--- config.mk ---
export PLATFORM = asap7
export DESIGN_NAME = sys_cfg_regs_v2
export DESIGN_NICKNAME = d
export VERILOG_FILES = /design/src/rtl/sys_cfg_regs_v2.sv
export SDC_FILE = /design/constraint.sdc
export NUM_CORES = 1
export LEC_CHECK = 0
export BUFFER_PORTS_ARGS = -buffer_cell BUFx2_ASAP7_75t_R
export CAP_MARGIN = 10
export CORE_MARGIN = 1.2
export CORE_UTILIZATION = 50
export CORNER = WC
export CTS_CLUSTER_SIZE = 40
export DETAILED_ROUTE_END_ITERATION = 10
export PLACE_DENSITY = 0.73
export SYNTH_ARGS = -nofsm -noshare
export SYNTH_HDL_FRONTEND = slang
export SYNTH_SLANG_ARGS = --single-unit
--- constraint.sdc ---
# times in ps, capacitances in fF
create_clock -name clk -period 560 [get_ports clk]
set_clock_uncertainty 15 [all_clocks]
set_input_delay 56 -clock clk [delete_from_list [all_inputs] [get_ports clk]]
set_output_delay 56 -clock clk [all_outputs]
set_load 0.5 [all_outputs]
--- src/rtl/sys_cfg_regs_v2.sv ---
// sys_cfg_regs_v2 - parametrised configuration/status register bank behind the
// AXI BRAM controller port.
//   word k <  REG_NUM : RW control word k (per-byte write strobes)
//   word REG_NUM      : PULSE   (write-only, written lanes pulse for one cycle)
//   word REG_NUM+1    : IRQ_STS (write-1-to-clear, rising-edge capture)
//   word REG_NUM+2    : IRQ_EN  (RW)
//   word REG_NUM+3    : ID      (read-only constant)
// Build option: define SYS_CFG_REGS_IRQ_EN to include the interrupt block.
// Without it IRQ_STS/IRQ_EN decode as unmapped words and irq is tied low.
// Reads are read-first: any hit access loads bram_cfg_rdbk with the addressed
// word's value from before the write.
module sys_cfg_regs_v2 #(
  parameter int                            ADDR_WIDTH  = 32,
  parameter int                            DATA_WIDTH  = 32,
  parameter int                            REG_NUM     = 8,
  parameter logic [REG_NUM*DATA_WIDTH-1:0] REG_RST_VAL = '0,
  parameter logic [ADDR_WIDTH-1:0]         BASE_ADDR   = 32'h0001_0000,
  parameter logic [ADDR_WIDTH-1:0]         BASE_MASK   = 32'hFFFF_0000,
  parameter int                            IRQ_NUM     = 8,
  parameter logic [DATA_WIDTH-1:0]         ID_VAL      = 32'h5253_0002
) (
  input  logic                            clk,
  input  logic                            rstn,
  input  logic                            bram_cfg_en,
  input  logic [DATA_WIDTH/8-1:0]         bram_cfg_we,
  input  logic [ADDR_WIDTH-1:0]           bram_cfg_addr,
  input  logic [DATA_WIDTH-1:0]           bram_cfg_data,
  output logic [DATA_WIDTH-1:0]           bram_cfg_rdbk,
  output logic [REG_NUM*DATA_WIDTH-1:0]   reg_out,
  output logic [DATA_WIDTH-1:0]           pulse_out,
  input  logic [IRQ_NUM-1:0]              irq_src,
  output logic                            irq
);

  localparam int NB = DATA_WIDTH / 8;
  localparam int IW = ADDR_WIDTH - 2;

  localparam logic [IW-1:0] K_PULSE = IW'(REG_NUM);
  localparam logic [IW-1:0] K_ID    = IW'(REG_NUM + 3);

  // ---------------------------------------------------------------------------
  // Address decode
  // ---------------------------------------------------------------------------
  logic [ADDR_WIDTH-1:0] addr_off;
  logic [IW-1:0]         word_idx;
  logic                  acc_hit;
  logic                  wr_hit;
  logic [DATA_WIDTH-1:0] we_bits;
  logic [DATA_WIDTH-1:0] wr_lanes;

  assign addr_off = bram_cfg_addr & ~BASE_MASK;
  // Byte offset bits [1:0] are dropped by the shift.
  assign word_idx = IW'(addr_off >> 2);
  assign acc_hit  = bram_cfg_en && ((bram_cfg_addr & BASE_MASK) == BASE_ADDR);
  assign wr_hit   = acc_hit && (|bram_cfg_we);

  // Expand byte strobes into a per-bit mask so every lane merge is a simple AND/OR.
  genvar gi;
  generate
    for (gi = 0; gi < NB; gi++) begin : g_we_bits
      assign we_bits[gi*8 +: 8] = {8{bram_cfg_we[gi]}};
    end
  endgenerate

  assign wr_lanes = bram_cfg_data & we_bits;

  // ---------------------------------------------------------------------------
  // Control words
  // ---------------------------------------------------------------------------
  logic [REG_NUM*DATA_WIDTH-1:0] ctrl_flat;

  generate
    for (gi = 0; gi < REG_NUM; gi++) begin : g_ctrl
      logic [DATA_WIDTH-1:0] word_reg;
      logic [DATA_WIDTH-1:0] word_next;

      // Merge strobed lanes into the word when it is the write target.
      always_comb begin
        word_next = word_reg;
        if (wr_hit && (word_idx == IW'(gi))) begin
          word_next = (word_reg & ~we_bits) | wr_lanes;
        end
      end

      // Control word storage, reset to its slice of REG_RST_VAL.
      always_ff @(posedge clk or negedge rstn) begin
        if (!rstn) begin
          word_reg <= REG_RST_VAL[gi*DATA_WIDTH +: DATA_WIDTH];
        end else begin
          word_reg <= word_next;
        end
      end

      assign ctrl_flat[gi*DATA_WIDTH +: DATA_WIDTH] = word_reg;
    end
  endgenerate

  assign reg_out = ctrl_flat;

  // ---------------------------------------------------------------------------
  // PULSE word: written lanes are high for exactly the cycle after the write
  // ---------------------------------------------------------------------------
  logic [DATA_WIDTH-1:0] pulse_reg;
  logic [DATA_WIDTH-1:0] pulse_next;

  // Pulse value is the strobed write data, otherwise zero (self-clearing).
  always_comb begin
    pulse_next = '0;
    if (wr_hit && (word_idx == K_PULSE)) begin
      pulse_next = wr_lanes;
    end
  end

  // Pulse register; reset discards any pending pulse.
  always_ff @(posedge clk or negedge rstn) begin
    if (!rstn) begin
      pulse_reg <= '0;
    end else begin
      pulse_reg <= pulse_next;
    end
  end

  assign pulse_out = pulse_reg;

  // ---------------------------------------------------------------------------
  // Interrupt block
  // ---------------------------------------------------------------------------
`ifdef SYS_CFG_REGS_IRQ_EN
  localparam logic [IW-1:0] K_STS = IW'(REG_NUM + 1);
  localparam logic [IW-1:0] K_EN  = IW'(REG_NUM + 2);

  logic [IRQ_NUM-1:0] src_reg;
  logic [IRQ_NUM-1:0] hist_reg;
  logic [IRQ_NUM-1:0] sts_reg;
  logic [IRQ_NUM-1:0] sts_next;
  logic [IRQ_NUM-1:0] en_reg;
  logic [IRQ_NUM-1:0] en_next;
  logic [IRQ_NUM-1:0] rise;
  logic [IRQ_NUM-1:0] clr_bits;
  logic               irq_reg;
  logic               irq_next;

  // A rise is the registered source high while its one-cycle-older copy is low.
  assign rise = src_reg & ~hist_reg;

  // Status W1C with set priority, enable lane merge, and the irq reduction.
  always_comb begin
    clr_bits = '0;
    en_next  = en_reg;
    if (wr_hit && (word_idx == K_STS)) begin
      clr_bits = wr_lanes[IRQ_NUM-1:0];
    end
    if (wr_hit && (word_idx == K_EN)) begin
      en_next = (en_reg & ~we_bits[IRQ_NUM-1:0]) | wr_lanes[IRQ_NUM-1:0];
    end
    sts_next = (sts_reg & ~clr_bits) | rise;
    irq_next = |(sts_reg & en_reg);
  end

  // Source input register, edge history, status, enable and irq output.
  always_ff @(posedge clk or negedge rstn) begin
    if (!rstn) begin
      src_reg  <= '0;
      hist_reg <= '0;
      sts_reg  <= '0;
      en_reg   <= '0;
      irq_reg  <= 1'b0;
    end else begin
      src_reg  <= irq_src;
      hist_reg <= src_reg;
      sts_reg  <= sts_next;
      en_reg   <= en_next;
      irq_reg  <= irq_next;
    end
  end

  assign irq = irq_reg;
`else
  // Interrupt block not built: the sources are deliberately left unconsumed.
  logic unused_irq_src;
  assign unused_irq_src = ^irq_src;
  assign irq            = 1'b0;
`endif

  // ---------------------------------------------------------------------------
  // Read path
  // ---------------------------------------------------------------------------
  logic [DATA_WIDTH-1:0] rd_word;
  logic [DATA_WIDTH-1:0] rdbk_reg;

  // Select the addressed word's current (pre-write) value; unmapped reads 0.
  always_comb begin
    rd_word = '0;
    for (int i = 0; i < REG_NUM; i++) begin
      if (word_idx == IW'(i)) begin
        rd_word = ctrl_flat[i*DATA_WIDTH +: DATA_WIDTH];
      end
    end
    if (word_idx == K_ID) begin
      rd_word = ID_VAL;
    end
`ifdef SYS_CFG_REGS_IRQ_EN
    if (word_idx == K_STS) begin
      rd_word = DATA_WIDTH'(sts_reg);
    end
    if (word_idx == K_EN) begin
      rd_word = DATA_WIDTH'(en_reg);
    end
`endif
  end

  // Read data register: loads on every hit access, holds otherwise.
  always_ff @(posedge clk or negedge rstn) begin
    if (!rstn) begin
      rdbk_reg <= '0;
    end else if (acc_hit) begin
      rdbk_reg <= rd_word;
    end
  end

  assign bram_cfg_rdbk = rdbk_reg;

endmodule

-- After elaboration in Yosys (flattened, before gate mapping)
Cells that the tools add are included.
- bits of input ports: 79
- register bits: 320
- word-level logic and storage cells: 61
- output and inout bits: 321
- bitwise gates (word level): 18
- multiplexer cells: 10
- reduce and logical (&&, ||, !) cells: 13
- eq/ne operators: 10
- operators with widths (kind ; count):
    $mux W32 ; 10
    $and A32 B32 Y32 ; 9
    $or A32 B32 Y32 ; 8
    $eq A14 B3 Y1 const B ; 4
    $not A32 Y32 ; 1
    $logic_not A30 Y1 ; 1
    $eq A14 B2 Y1 const B ; 2
    $eq A14 B4 Y1 const B ; 2
    $eq A16 B1 Y1 const B ; 1
    $eq A14 B1 Y1 const B ; 1
    $logic_and A1 B1 Y1 ; 11
    $reduce_or A4 Y1 ; 1

-- Logic depth before layout (Yosys ltp)
Gate-level depths: netlist (run 1).
- word-level depth: 10
- depth in mapped cells: 10
- depth with buffers taken out: 6

-- Least setup slack after synthesis (run 1)
Ideal clock, no wire load.
- path kind: input to register
- start: input port bram_cfg_addr[17]
- end: register g_ctrl[5].word_reg[14]
- path slack: 40.0 ps
- required time: 511.0 ps
- cell stages on the path: 10
- setup time: 34.0 ps
- arrival time: 471.0 ps
- path buffers: 4
- path through: OR4x1 -> OR3x1 -> OR3x1 -> BUFx3 -> BUFx6f -> OR4x1 -> BUFx3 -> BUFx12f -> NAND2x1 -> OA21x2
- word-level cells in the longest chain between the ends: 4
- ends and longest elaborated chain (what ; RTL line ; RTL):
    start: declaration ; 26 ; input logic [ADDR_WIDTH-1:0] bram_cfg_addr,
    $eq A16 B1 Y1 ; 54 ; assign acc_hit = bram_cfg_en && ((bram_cfg_addr & BASE_MASK) == BASE_ADDR);
    $logic_and A1 B1 Y1 ; 54 ;
    $logic_and A1 B1 Y1 ; 55 ; assign wr_hit = acc_hit && (|bram_cfg_we);
    $logic_and A1 B1 Y1 ; 80 ; if (wr_hit && (word_idx == IW'(gi))) begin
    end signal: assignment ; 88 ; word_reg <= REG_RST_VAL[gi*DATA_WIDTH +: DATA_WIDTH];
    end signal: assignment ; 90 ; word_reg <= word_next;
    end: declaration ; 74 ; logic [DATA_WIDTH-1:0] word_reg;
Every way passes these cells.
A chain may end at the register's enable or synchronous reset.

-- Worst setup path after layout (run 1)
- start: input port bram_cfg_addr[15]
- end: register g_ctrl[2].word_reg[31]
- word-level cells in the longest chain between the ends: 2
- ends and longest elaborated chain (what ; RTL line):
    $eq A14 B2 Y1 ; 80
    $logic_and A1 B1 Y1 ; 80
    end signal: assignment ; 88
    end signal: assignment ; 90
    end: declaration ; 74
Every way passes these cells.

==> flow_summary.json, run 1 <==
{
  "route.detailed.drc": 0,
  "vias": 20700,
  "fmax_mhz": 2310,
  "critical_path.cell_chain": "BUFx2 -> OR4x1 -> OR2x2 -> OR3x1 -> OR4x1 -> BUFx6f -> NAND2x1 -> OA21x2",
  "vdd_drop_max_uv": 1890,
  "die_w_um": 25.0,
  "syn_inst": 1833,
  "clk_path_buf_depth": 3,
  "p_int_mw": 0.646,
  "drive_gt1_frac": 0.384,
  "critPathCaptureType": "flip-flop",
  "grt_usage": 0.140,
  "path_max_fanout": 16,
  "cts-root-buf": "BUFx8",
  "synth.area.top_cells": "DFFASRHQNx1, OA21x2, NAND2x1, INVx1, AO221x1",
  "clk_latency_ps": 132,
  "initial_core_util": 0.506,
  "critPathSlowestCell": "OR3x1",
  "utilization": 0.617,
  "power.switching_mw": 0.239,
  "cts_buffers": 19,
  "dp_slack_ps": 10.1,
  "finalSetupTns_ps": 0,
  "multiInputGateArea_sq_um": 106,
  "r2r_slack_ps": 134,
  "hold_path_depth": 4,
  "cpPeakStageDelay_ps": 100,
  "tritoncts": "done",
  "fin_crit_ps": 433,
  "finalHoldViolations": 0,
  "yosys.area.top_type_share": 0.474,
  "cp.depth": 8,
  "yosys.area.top_type": "DFFASRHQNx1",
  "antenna_left": 0,
  "nNetsFinal": 2672,
  "vias_per_cell": 7.47,
  "sw_frac_of_total": 0.269,
  "fillers": 2695,
  "worst_slack_ps": 127,
  "core_sq_um": 506,
  "cpMostUsedCell": "OR4x1",
  "cp_data_arrival_time_ps": 510,
  "ys_seq_area_frac": 0.474,
  "gp_congestion": 0.595,
  "clock_power_share": 0.435,
  "worst_pin_slew_ps": 223,
  "die_height_um": 25.0,
  "port_buffers": 388,
  "grt_first_pass_wirelength_mm": 10.9,
  "finalSetupViolCount": 0,
  "dr_wl_m4_mm": 1.15,
  "yosysWarningCount": 1,
  "critPathBufInv": 2,
  "seq_power_share": 0.480,
  "power_density_nw_per_um2": 2850,
  "io_pins": 400,
  "clkTransAtPathRegs_ps": 24,
  "drtIter0Drc": 552,
  "slew_headroom": 0.302,
  "n_antenna_cell": 0,
  "worstPathRequired_ps": 637,
  "cts-htree-levels": 1,
  "timing.final.crit_share": 0.773,
  "drv_slew": 0,
  "grt_pass1_vias": 18500,
  "rsz0062_at_grt": "no",
  "syn_area_per_cell_sq_um": 0.140,
  "rows": 83,
  "drtPass1Iterations": 4,
  "synthesis.area_sq_um": 256,
  "ys_types": 29,
  "leakage_nw": 3850,
  "drt-m2-wl_mm": 2.36,
  "grt.overflow.total": 0,
  "holdBufCountCts": 81,
  "syn_to_final_growth_pct": 22.0,
  "status": "finished clean",
  "largest_reg_flops": 256,
  "cap_violations": 0,
  "dp_hpwl_mm": 5.49,
  "grt_max_degree": 63,
  "die_area_sq_um": 626,
  "ys_ff_latch": 320,
  "area.sequential_sq_um": 121,
  "postCtsSetupBuffers": 0,
  "reg2reg_depth": 6,
  "drt-total-wl_mm": 7.46,
  "cts_num_sinks": 320,
  "routedWlPerCell_um": 2.69,
  "dr_wl_m3_mm": 3.68,
  "hp-class": "input port to flip-flop",
  "p_comb_frac": 0.085,
  "crit_path_start_kind": "input port",
  "crit_family": "simple AND/OR/NAND/NOR gates",
  "worst-setup-path-type": "input port to flip-flop"
}
[cell usage after synthesis, drive strengths merged]
cell type    n
INV        330
DFFASRHQN  320
NAND2      290
OA21       275
BUF        142
AO21        84
AND2        60
OR3         57
AO221       54
OA211       50
NOR2        35
OR4         32
AOI221      24
OAI21       19
OR5         17
OR2         10
AND3         6
AO22         6
AOI21        6
OA221        6
NOR3         4
OA22         2
OAI22        2
TIEHI        1
TIELO        1
[area by class of cell]
type / instances / area share
clock inverters: 7 / 0.00201
flip-flops and latches: 320 / 0.389
inverters: 330 / 0.0463
multi-input cells: 1039 / 0.338
clock buffers: 27 / 0.0215
repair buffers: 562 / 0.143
well taps: 166 / 0.0155
tie cells: 321 / 0.0450
[worst reg2reg max path, stage delays in order (launching register included)]
cell         delay (ps)
DFFASRHQNx1         106
OR3x1                51
OR5x1                77
OA221x2              47
OAI21x1              14
AO221x1              41
AO22x1               35
[through the flow]
stage	cell area [sq um]	hold WS, ps	instances	total power [mW]
3_5_place_dp	299	69.2	2657	0.504
2_1_floorplan	270	12.8	2152	0.473
4_1_cts	312	6.23	2772	0.888
6_report	312	11.0	2772	0.889
5_1_grt	312	6.32	2772	0.910
3_3_place_gp	299	68.4	2657	0.503
[kinds of logic after synthesis]
group           synth area share
simple gates               0.180
buf+inv                    0.112
other cells             0.000342
compound gates             0.233
flops                      0.474
[layer usage]
layer	global-route usage	vias up	part of all wire
M1	-	7173	-
M2	0.316	11300	0.32
M3	0.292	1865	0.49
M4	0.0462	330	0.15
M5	0.0293	0	0.037
M6	0	0	0
M7	0	-	0
[power by group through the flow]
stage | clock (mW) | combinational (mW) | sequential [mW]
2_1_floorplan | 0 | 0.0361 | 0.437
3_3_place_gp | 0 | 0.0663 | 0.437
3_5_place_dp | 0 | 0.0669 | 0.437
4_1_cts | 0.387 | 0.0741 | 0.427
5_1_grt | 0.404 | 0.0796 | 0.427
6_report | 0.387 | 0.0756 | 0.427
[path summary, 6_finish.rpt]
| check | startpoint | endpoint |
|---|---|---|
| setup / recovery | bram_cfg_addr[15] | g_ctrl[2].word_reg[31] |
| hold / removal | bram_cfg_data[7] | g_ctrl[4].word_reg[7] |
| setup reg to reg | g_ctrl[3].word_reg[28] | bram_cfg_rdbk[28] |
| hold reg to reg | g_ctrl[6].word_reg[24] | g_ctrl[6].word_reg[24] |
| max in group asynchronous | rstn | g_ctrl[5].word_reg[12] |
| min in group asynchronous | rstn | g_ctrl[6].word_reg[16] |
[placed cells by master (no fill, tap or decap)]
cell	instances
BUFx2	503
INVx1	329
DFFASRHQNx1	320
TIEHIx1	320
NAND2x1	290
OA21x2	275
AO21x1	84
AND2x2	60
OR3x1	57
AO221x1	54
OA211x2	50
BUFx6f	41
NOR2x1	35
OR4x1	32
AOI221x1	24
OAI21x1	19
OR5x1	17
BUFx16f	16
BUFx3	16
OR2x2	10
BUFx8	7
AND3x1	6
AOI21x1	6
OA221x2	6
AO22x1	6
INVx3	5
NOR3x1	4
BUFx5	3
OA22x2	2
OAI22x1	2
BUFx10	2
TIELOx1	1
INVx8	1
INVx5	1
INVx4	1
BUFx4	1
Power figures use the tool's default switching activity.
==> inputs of run 2 (changes only) <==
--- a/config.mk
+++ b/config.mk
@@ -5,6 +5,7 @@
 export SDC_FILE = /design/constraint.sdc
 export NUM_CORES = 1
 export LEC_CHECK = 0
+export ABC_AREA = 1
 export BUFFER_PORTS_ARGS = -buffer_cell BUFx2_ASAP7_75t_R
 export CAP_MARGIN = 10
 export CORE_MARGIN = 1.2
@@ -12,7 +13,7 @@
 export CORNER = WC
 export CTS_CLUSTER_SIZE = 40
 export DETAILED_ROUTE_END_ITERATION = 10
-export PLACE_DENSITY = 0.73
+export PLACE_DENSITY = 0.72
 export SYNTH_ARGS = -nofsm -noshare
 export SYNTH_HDL_FRONTEND = slang
 export SYNTH_SLANG_ARGS = --single-unit
==> constraint.sdc (replaced) <==
# times in ps, capacitances in fF
create_clock -name clk -period 455 [get_ports clk]
set_clock_uncertainty 15 [all_clocks]
set_input_delay 45.5 -clock clk [delete_from_list [all_inputs] [get_ports clk]]
set_output_delay 45.5 -clock clk [all_outputs]
set_load 0.5 [all_outputs]
==> run 2 against run 1 <==
  * Register-to-register slack about the same
  * Global-route usage down 0.29 points
  * Synthesized cell count up 8.9%
  * Cell count up 9.1%
  * First-iteration DRC count down 25%
  * Wire length up 3.4%
  * Total power up 27%
  * Non-clock buffer count up 117
  * Critical path depth down 6
  * Setup slack worse by 54 ps
  * Critical endpoint is now reg_out[95]
==> flow_summary.json, run 2 <==
{
  "grtUsagem3": 0.285,
  "ys_ff_latch": 320,
  "grt_usage": 0.137,
  "cts-htree-levels": 1,
  "critical_path.cell_chain": "INVx1 -> BUFx2",
  "yosysWarningCount": 1,
  "grt_use_m4": 0.0363,
  "clk_latency_ps": 130,
  "die_w_um": 25.8,
  "syn_inst": 1996,
  "r2r_slack_ps": 135,
  "finalSetupTns_ps": 0,
  "route.detailed.drc": 0,
  "vias_per_cell": 7.18,
  "dp_hpwl_mm": 5.86,
  "timing.final.crit_share": 0.841,
  "io_pins": 400,
  "grt_pass1_vias": 19700,
  "cpPeakStageDelay_ps": 113,
  "vdd_drop_max_uv": 2360,
  "post-synth-top-count-cell": "NAND2x1",
  "syn_to_final_growth_pct": 24.9,
  "worstPathRequired_ps": 395,
  "instances_no_fill": 3023,
  "cap_violations": 0,
  "ys_types": 27,
  "postLayoutCellArea_sq_um": 341,
  "cts-root-buf": "BUFx8",
  "gp_congestion": 0.585,
  "synth_common_cells": "NAND2x1, INVx1, DFFASRHQNx1",
  "grt.overflow.total": 0,
  "drtIter0Drc": 414,
  "routedWlPerCell_um": 2.55,
  "syn_area_per_cell_sq_um": 0.137,
  "drv_slew": 0,
  "hp-class": "input port to flip-flop",
  "nNetsFinal": 2916,
  "cts_num_sinks": 320,
  "fmax_mhz": 2610,
  "synth_ff_type": "DFFASRHQNx1",
  "fillers": 2930,
  "rows": 86,
  "synth.area.top_cells": "DFFASRHQNx1, OAI21x1, NAND2x1, NAND3x1, INVx1",
  "placed_area_sq_um": 327,
  "antenna_left": 0,
  "dp_cells": 2894,
  "multiInputGateArea_sq_um": 123,
  "drtPass1Iterations": 4,
  "area.sequential_sq_um": 121,
  "core_sq_um": 542,
  "initial_core_util": 0.505,
  "crit_family": "flip-flops",
  "largest_reg_flops": 256,
  "yosys.area.top_type_share": 0.444,
  "worst_pin_slew_ps": 229,
  "die_height_um": 25.8,
  "n_antenna_cell": 0,
  "leakage_nw": 4260,
  "grt_first_pass_wirelength_mm": 11.6,
  "vias": 21700,
  "rsz0062_at_grt": "no",
  "status": "finished clean",
  "tritoncts": "done",
  "grt_max_degree": 55,
  "finalHoldViolations": 0,
  "crit_path_start_kind": "flip-flop",
  "power.total_mw": 1.13,
  "drive_gt1_frac": 0.271,
  "busiest_layer": "M2",
  "ys_seq_area_frac": 0.444,
  "critPathCaptureType": "output port",
  "die_area_sq_um": 665,
  "clk_path_buf_depth": 3,
  "worst-setup-path-type": "flip-flop to output port",
  "m2_usage": 0.323,
  "finalSetupViolCount": 0,
  "cp_data_arrival_time_ps": 322,
  "drt-total-wl_mm": 7.72,
  "layout_common_cells": "BUFx2, NAND2x1, INVx1, DFFASRHQNx1, TIEHIx1",
  "power_density_nw_per_um2": 3310,
  "path_max_fanout": 3,
  "port_buffers": 388,
  "synthesis.area_sq_um": 273,
  "layout_commonest_cell": "BUFx2",
  "async_reset_ff_frac": 1.00,
  "critPathSlowestCell": "DFFASRHQNx1",
  "clkTransAtPathRegs_ps": 23,
  "fin_crit_ps": 382,
  "yosys.area.top_type": "DFFASRHQNx1",
  "slew_headroom": 0.283,
  "critPathBufInv": 2,
  "cts_buffers": 20
}
## run 2: routing by layer
layer / up-vias / part of all wire / wire (um)
M2: 12100 / 0.34 / 2590
M5: 0 / 0.028 / 213
M1: 7652 / - / -
M4: 267 / 0.14 / 1090
M6: 0 / 0 / 0
M3: 1723 / 0.49 / 3820
M7: - / 0 / 0
## run 2: cell families after synthesis
family / count (synthesis) / share of synthesized area
flip-flops: 320 / 0.444
buffers and inverters: 515 / 0.108
AO/OA/AOI/OAI: 529 / 0.210
other: 2 / 0.000320
AND/OR/NAND/NOR: 630 / 0.239
## run 2: per-stage QoR
stage	utilization	hold slack (ps)	setup WS, ps
after CTS	0.630	0.311	66.8
after detailed placement	0.603	62.5	-46.6
after floorplan	-	2.25	7.85
final	0.630	3.67	72.5
after global routing	0.630	1.11	53.0
after global placement	0.603	60.9	-42.3
## run 2: area by class of cell
type | instances | share of cell area
tie cells | 321 | 0.0411
repair buffers | 679 | 0.163
well taps | 172 | 0.0147
clock inverters | 9 | 0.00213
multi-input cells | 1159 | 0.359
clock buffers | 27 | 0.0214
inverters | 336 | 0.0433
flip-flops and latches | 320 | 0.355
## run 2: path summary, 6_finish.rpt
| kind | start | to | cells after the start |
|---|---|---|---|
| setup / recovery | g_ctrl[2].word_reg[31] | reg_out[95] | 2 |
| setup reg to reg | g_ctrl[1].word_reg[12] | bram_cfg_rdbk[12] | 7 |
| hold reg to reg | g_ctrl[4].word_reg[19] | g_ctrl[4].word_reg[19] | 1 |
| min in group asynchronous | rstn | g_ctrl[0].word_reg[3] | 5 |
| hold / removal | bram_cfg_data[13] | g_ctrl[1].word_reg[13] | 5 |
| max in group asynchronous | rstn | g_ctrl[2].word_reg[29] | 5 |
## run 2: power breakdown
part	leakage [nW]	switching (mW)	internal, mW
clock network	168	0.241	0.270
logic	3150	0.0617	0.0192
registers	939	0.0000228	0.535
total	4260	0.303	0.825
## run 2: timing repair
action	in CTS	in global routing
setup buffers	0	0
endpoints found under the hold margin	342	0
hold buffers	93	0
## run 2: tightest hold or removal path, delay by kind of cell
kind | cells | cell delay (ps)
and+or+nand+nor | 2 | 42
buffers and inverters | 3 | 84
==> inputs of run 3 (changes only) <==
--- a/config.mk
+++ b/config.mk
@@ -13,7 +13,7 @@
 export CORNER = WC
 export CTS_CLUSTER_SIZE = 40
 export DETAILED_ROUTE_END_ITERATION = 10
-export PLACE_DENSITY = 0.72
+export PLACE_DENSITY = 0.75
 export SYNTH_ARGS = -nofsm -noshare
 export SYNTH_HDL_FRONTEND = slang
 export SYNTH_SLANG_ARGS = --single-unit
==> constraint.sdc (replaced) <==
# times in ps, capacitances in fF
create_clock -name clk -period 310 [get_ports clk]
set_clock_uncertainty 15 [all_clocks]
set_input_delay 31 -clock clk [delete_from_list [all_inputs] [get_ports clk]]
set_output_delay 31 -clock clk [all_outputs]
set_load 0.5 [all_outputs]
==> run 3 against run 2 <==
  * The flow now finishes with violations (negative setup slack)
  * Cell count grew 25%
  * First-iteration DRC count grew 31%
  * Count of clock-buffer cells in the layout grew 5
  * Utilization grew 15 points
  * Combinational power grew 70%
  * Sequential cell count is the same
  * Via count grew 22%
  * Critical path depth grew 1
  * Sequential power grew 47%
  * Clock power grew 55%
  * Critical path type unchanged
  * Largest power group is now the clock network
==> flow_summary.json, run 3 (synthesis results as in run 2) <==
{
  "status": "complete, but fails checks",
  "violations": "negative setup slack",
  "critPathCaptureType": "output port",
  "grt_first_pass_wirelength_mm": 13.2,
  "timing.final.crit_share": 1.17,
  "cts_num_sinks": 320,
  "routedWlPerCell_um": 2.50,
  "p_int_mw": 1.26,
  "antenna_left": 0,
  "cp_data_arrival_time_ps": 316,
  "critical_path.cell_chain": "INVx1 -> BUFx3 -> BUFx3",
  "drtPass1Iterations": 4,
  "layout_commonest_cell": "BUFx2",
  "vdd_drop_max_uv": 3160,
  "drtIter0Drc": 541,
  "worst-setup-path-type": "flip-flop to output port",
  "initial_core_util": 0.505,
  "cts_buffers": 20,
  "critPathSlowestCell": "DFFASRHQNx1",
  "largest_reg_flops": 256,
  "fin_crit_ps": 362,
  "port_buffers": 388,
  "slew_headroom": 0.393,
  "p_comb_frac": 0.083,
  "crit_path_start_kind": "flip-flop",
  "vias_per_cell": 7.02,
  "grt_max_degree": 47,
  "layout_common_cells": "BUFx2, BUFx3, NAND2x1, DFFASRHQNx1, TIEHIx1",
  "finalSetupViolCount": 369,
  "drv_slew": 0,
  "cts-htree-levels": 1,
  "sw_frac_of_total": 0.265,
  "die_height_um": 25.8,
  "rsz0062_at_grt": "yes",
  "cts-root-buf": "BUFx8",
  "power_density_nw_per_um2": 4100,
  "worstPathRequired_ps": 264,
  "power.switching_mw": 0.456,
  "route.detailed.drc": 0,
  "nNetsFinal": 3661,
  "clk_path_buf_depth": 3,
  "dp_hpwl_mm": 6.19,
  "worst_pin_slew_ps": 194,
  "vias": 26400,
  "crit_family": "flip-flops",
  "drive_gt1_frac": 0.488,
  "clock_power_share": 0.461,
  "worst_slack_ps": -52.1,
  "leakage_nw": 6520,
  "hp-class": "input port to flip-flop",
  "die_w_um": 25.8,
  "grt_usage": 0.157,
  "finalSetupTns_ps": -7595,
  "cap_violations": 0,
  "cpMostUsedCell": "BUFx3",
  "syn_to_final_growth_pct": 53.7,
  "io_pins": 400,
  "cpPeakStageDelay_ps": 98,
  "clk_latency_ps": 134,
  "fmax_mhz": 2760,
  "critPathBufInv": 3,
  "seq_power_share": 0.457,
  "dp_cells": 2990,
  "tritoncts": "done",
  "grt.overflow.total": 0,
  "die_area_sq_um": 665,
  "n_antenna_cell": 0,
  "drt-total-wl_mm": 9.43,
  "clkTransAtPathRegs_ps": 27,
  "rows": 86,
  "instances_no_fill": 3766,
  "core_sq_um": 542,
  "path_max_fanout": 2,
  "finalHoldViolations": 0,
  "dp_slack_ps": -153,
  "utilization": 0.776,
  "gp_congestion": 0.597,
  "grt_pass1_vias": 23000
}
[run 3: cell count changes in the layout (fill, tap and decap cells not counted), sizes merged]
cell / before / now
BUF: 706 / 1456
INV: 345 / 338
[run 3: worst register-to-register path: stages, from the launching register on]
cell	delay, ps
DFFASRHQNx1	103
INVx2	26
BUFx2	34
NAND3x1	17
NAND2x1	24
OAI21x1	22
NAND3x1	26
AOI21x1	23
OAI21x1	20
[run 3: power groups by stage]
stage | registers [mW] | logic [mW] | clock network [mW]
floorplan | 0.805 | 0.0704 | 0
global placement | 0.805 | 0.114 | 0
detailed placement | 0.805 | 0.115 | 0
CTS | 0.787 | 0.132 | 0.786
global route | 0.786 | 0.148 | 0.814
finish | 0.786 | 0.143 | 0.793
[run 3: timing repair]
action	4_1_cts	5_1_grt
cloned	3	6
endpoints found under the hold margin	609	4
hold buffers	88	2
pin swaps	41	122
setup endpoints to repair	526	501
setup buffers	482	207
[run 3: path summary, 6_finish.rpt]
kind / from / to / slack [ps] / cells after the start
min in group asynchronous: rstn / bram_cfg_rdbk[29] / 9 / 5
hold reg to reg: g_ctrl[1].word_reg[10] / g_ctrl[1].word_reg[10] / 85 / 2
max in group asynchronous: rstn / g_ctrl[0].word_reg[1] / 146 / 6
setup / recovery: g_ctrl[1].word_reg[6] / reg_out[38] / -52 / 3
setup reg to reg: g_ctrl[1].word_reg[0] / bram_cfg_rdbk[0] / -34 / 8
hold / removal: bram_cfg_data[27] / g_ctrl[3].word_reg[27] / 2 / 5
[run 3: area by class of cell]
| type | instances | area (sq um) |
|---|---|---|
| inverters | 336 | 16.9 |
| multi-input cells | 1159 | 132 |
| well taps | 172 | 5.02 |
| fillers | 2154 | 122 |
| flip-flops and latches | 320 | 121 |
| clock buffers | 32 | 8.27 |
| repair buffers | 1424 | 122 |
| clock inverters | 2 | 0.190 |
| tie cells | 321 | 14.0 |
[run 3: layer usage]
layer | routed length [um] | vias up | GRT usage
M3 | 4800 | 2595 | 0.336
M5 | 281 | 0 | 0.0251
M4 | 1530 | 336 | 0.0424
M7 | 0 | - | 0
M6 | 0 | 0 | 0
M1 | - | 9135 | -
M2 | 2820 | 14400 | 0.363
[run 3: stage by stage]
step	hold WS, ps	total power, mW	cell area (sq um)
finish	2.47	1.72	420
global route	2.95	1.75	420
CTS	0.276	1.70	399
detailed placement	37.3	0.920	343
global placement	40.6	0.919	343
floorplan	-12.2	0.876	303
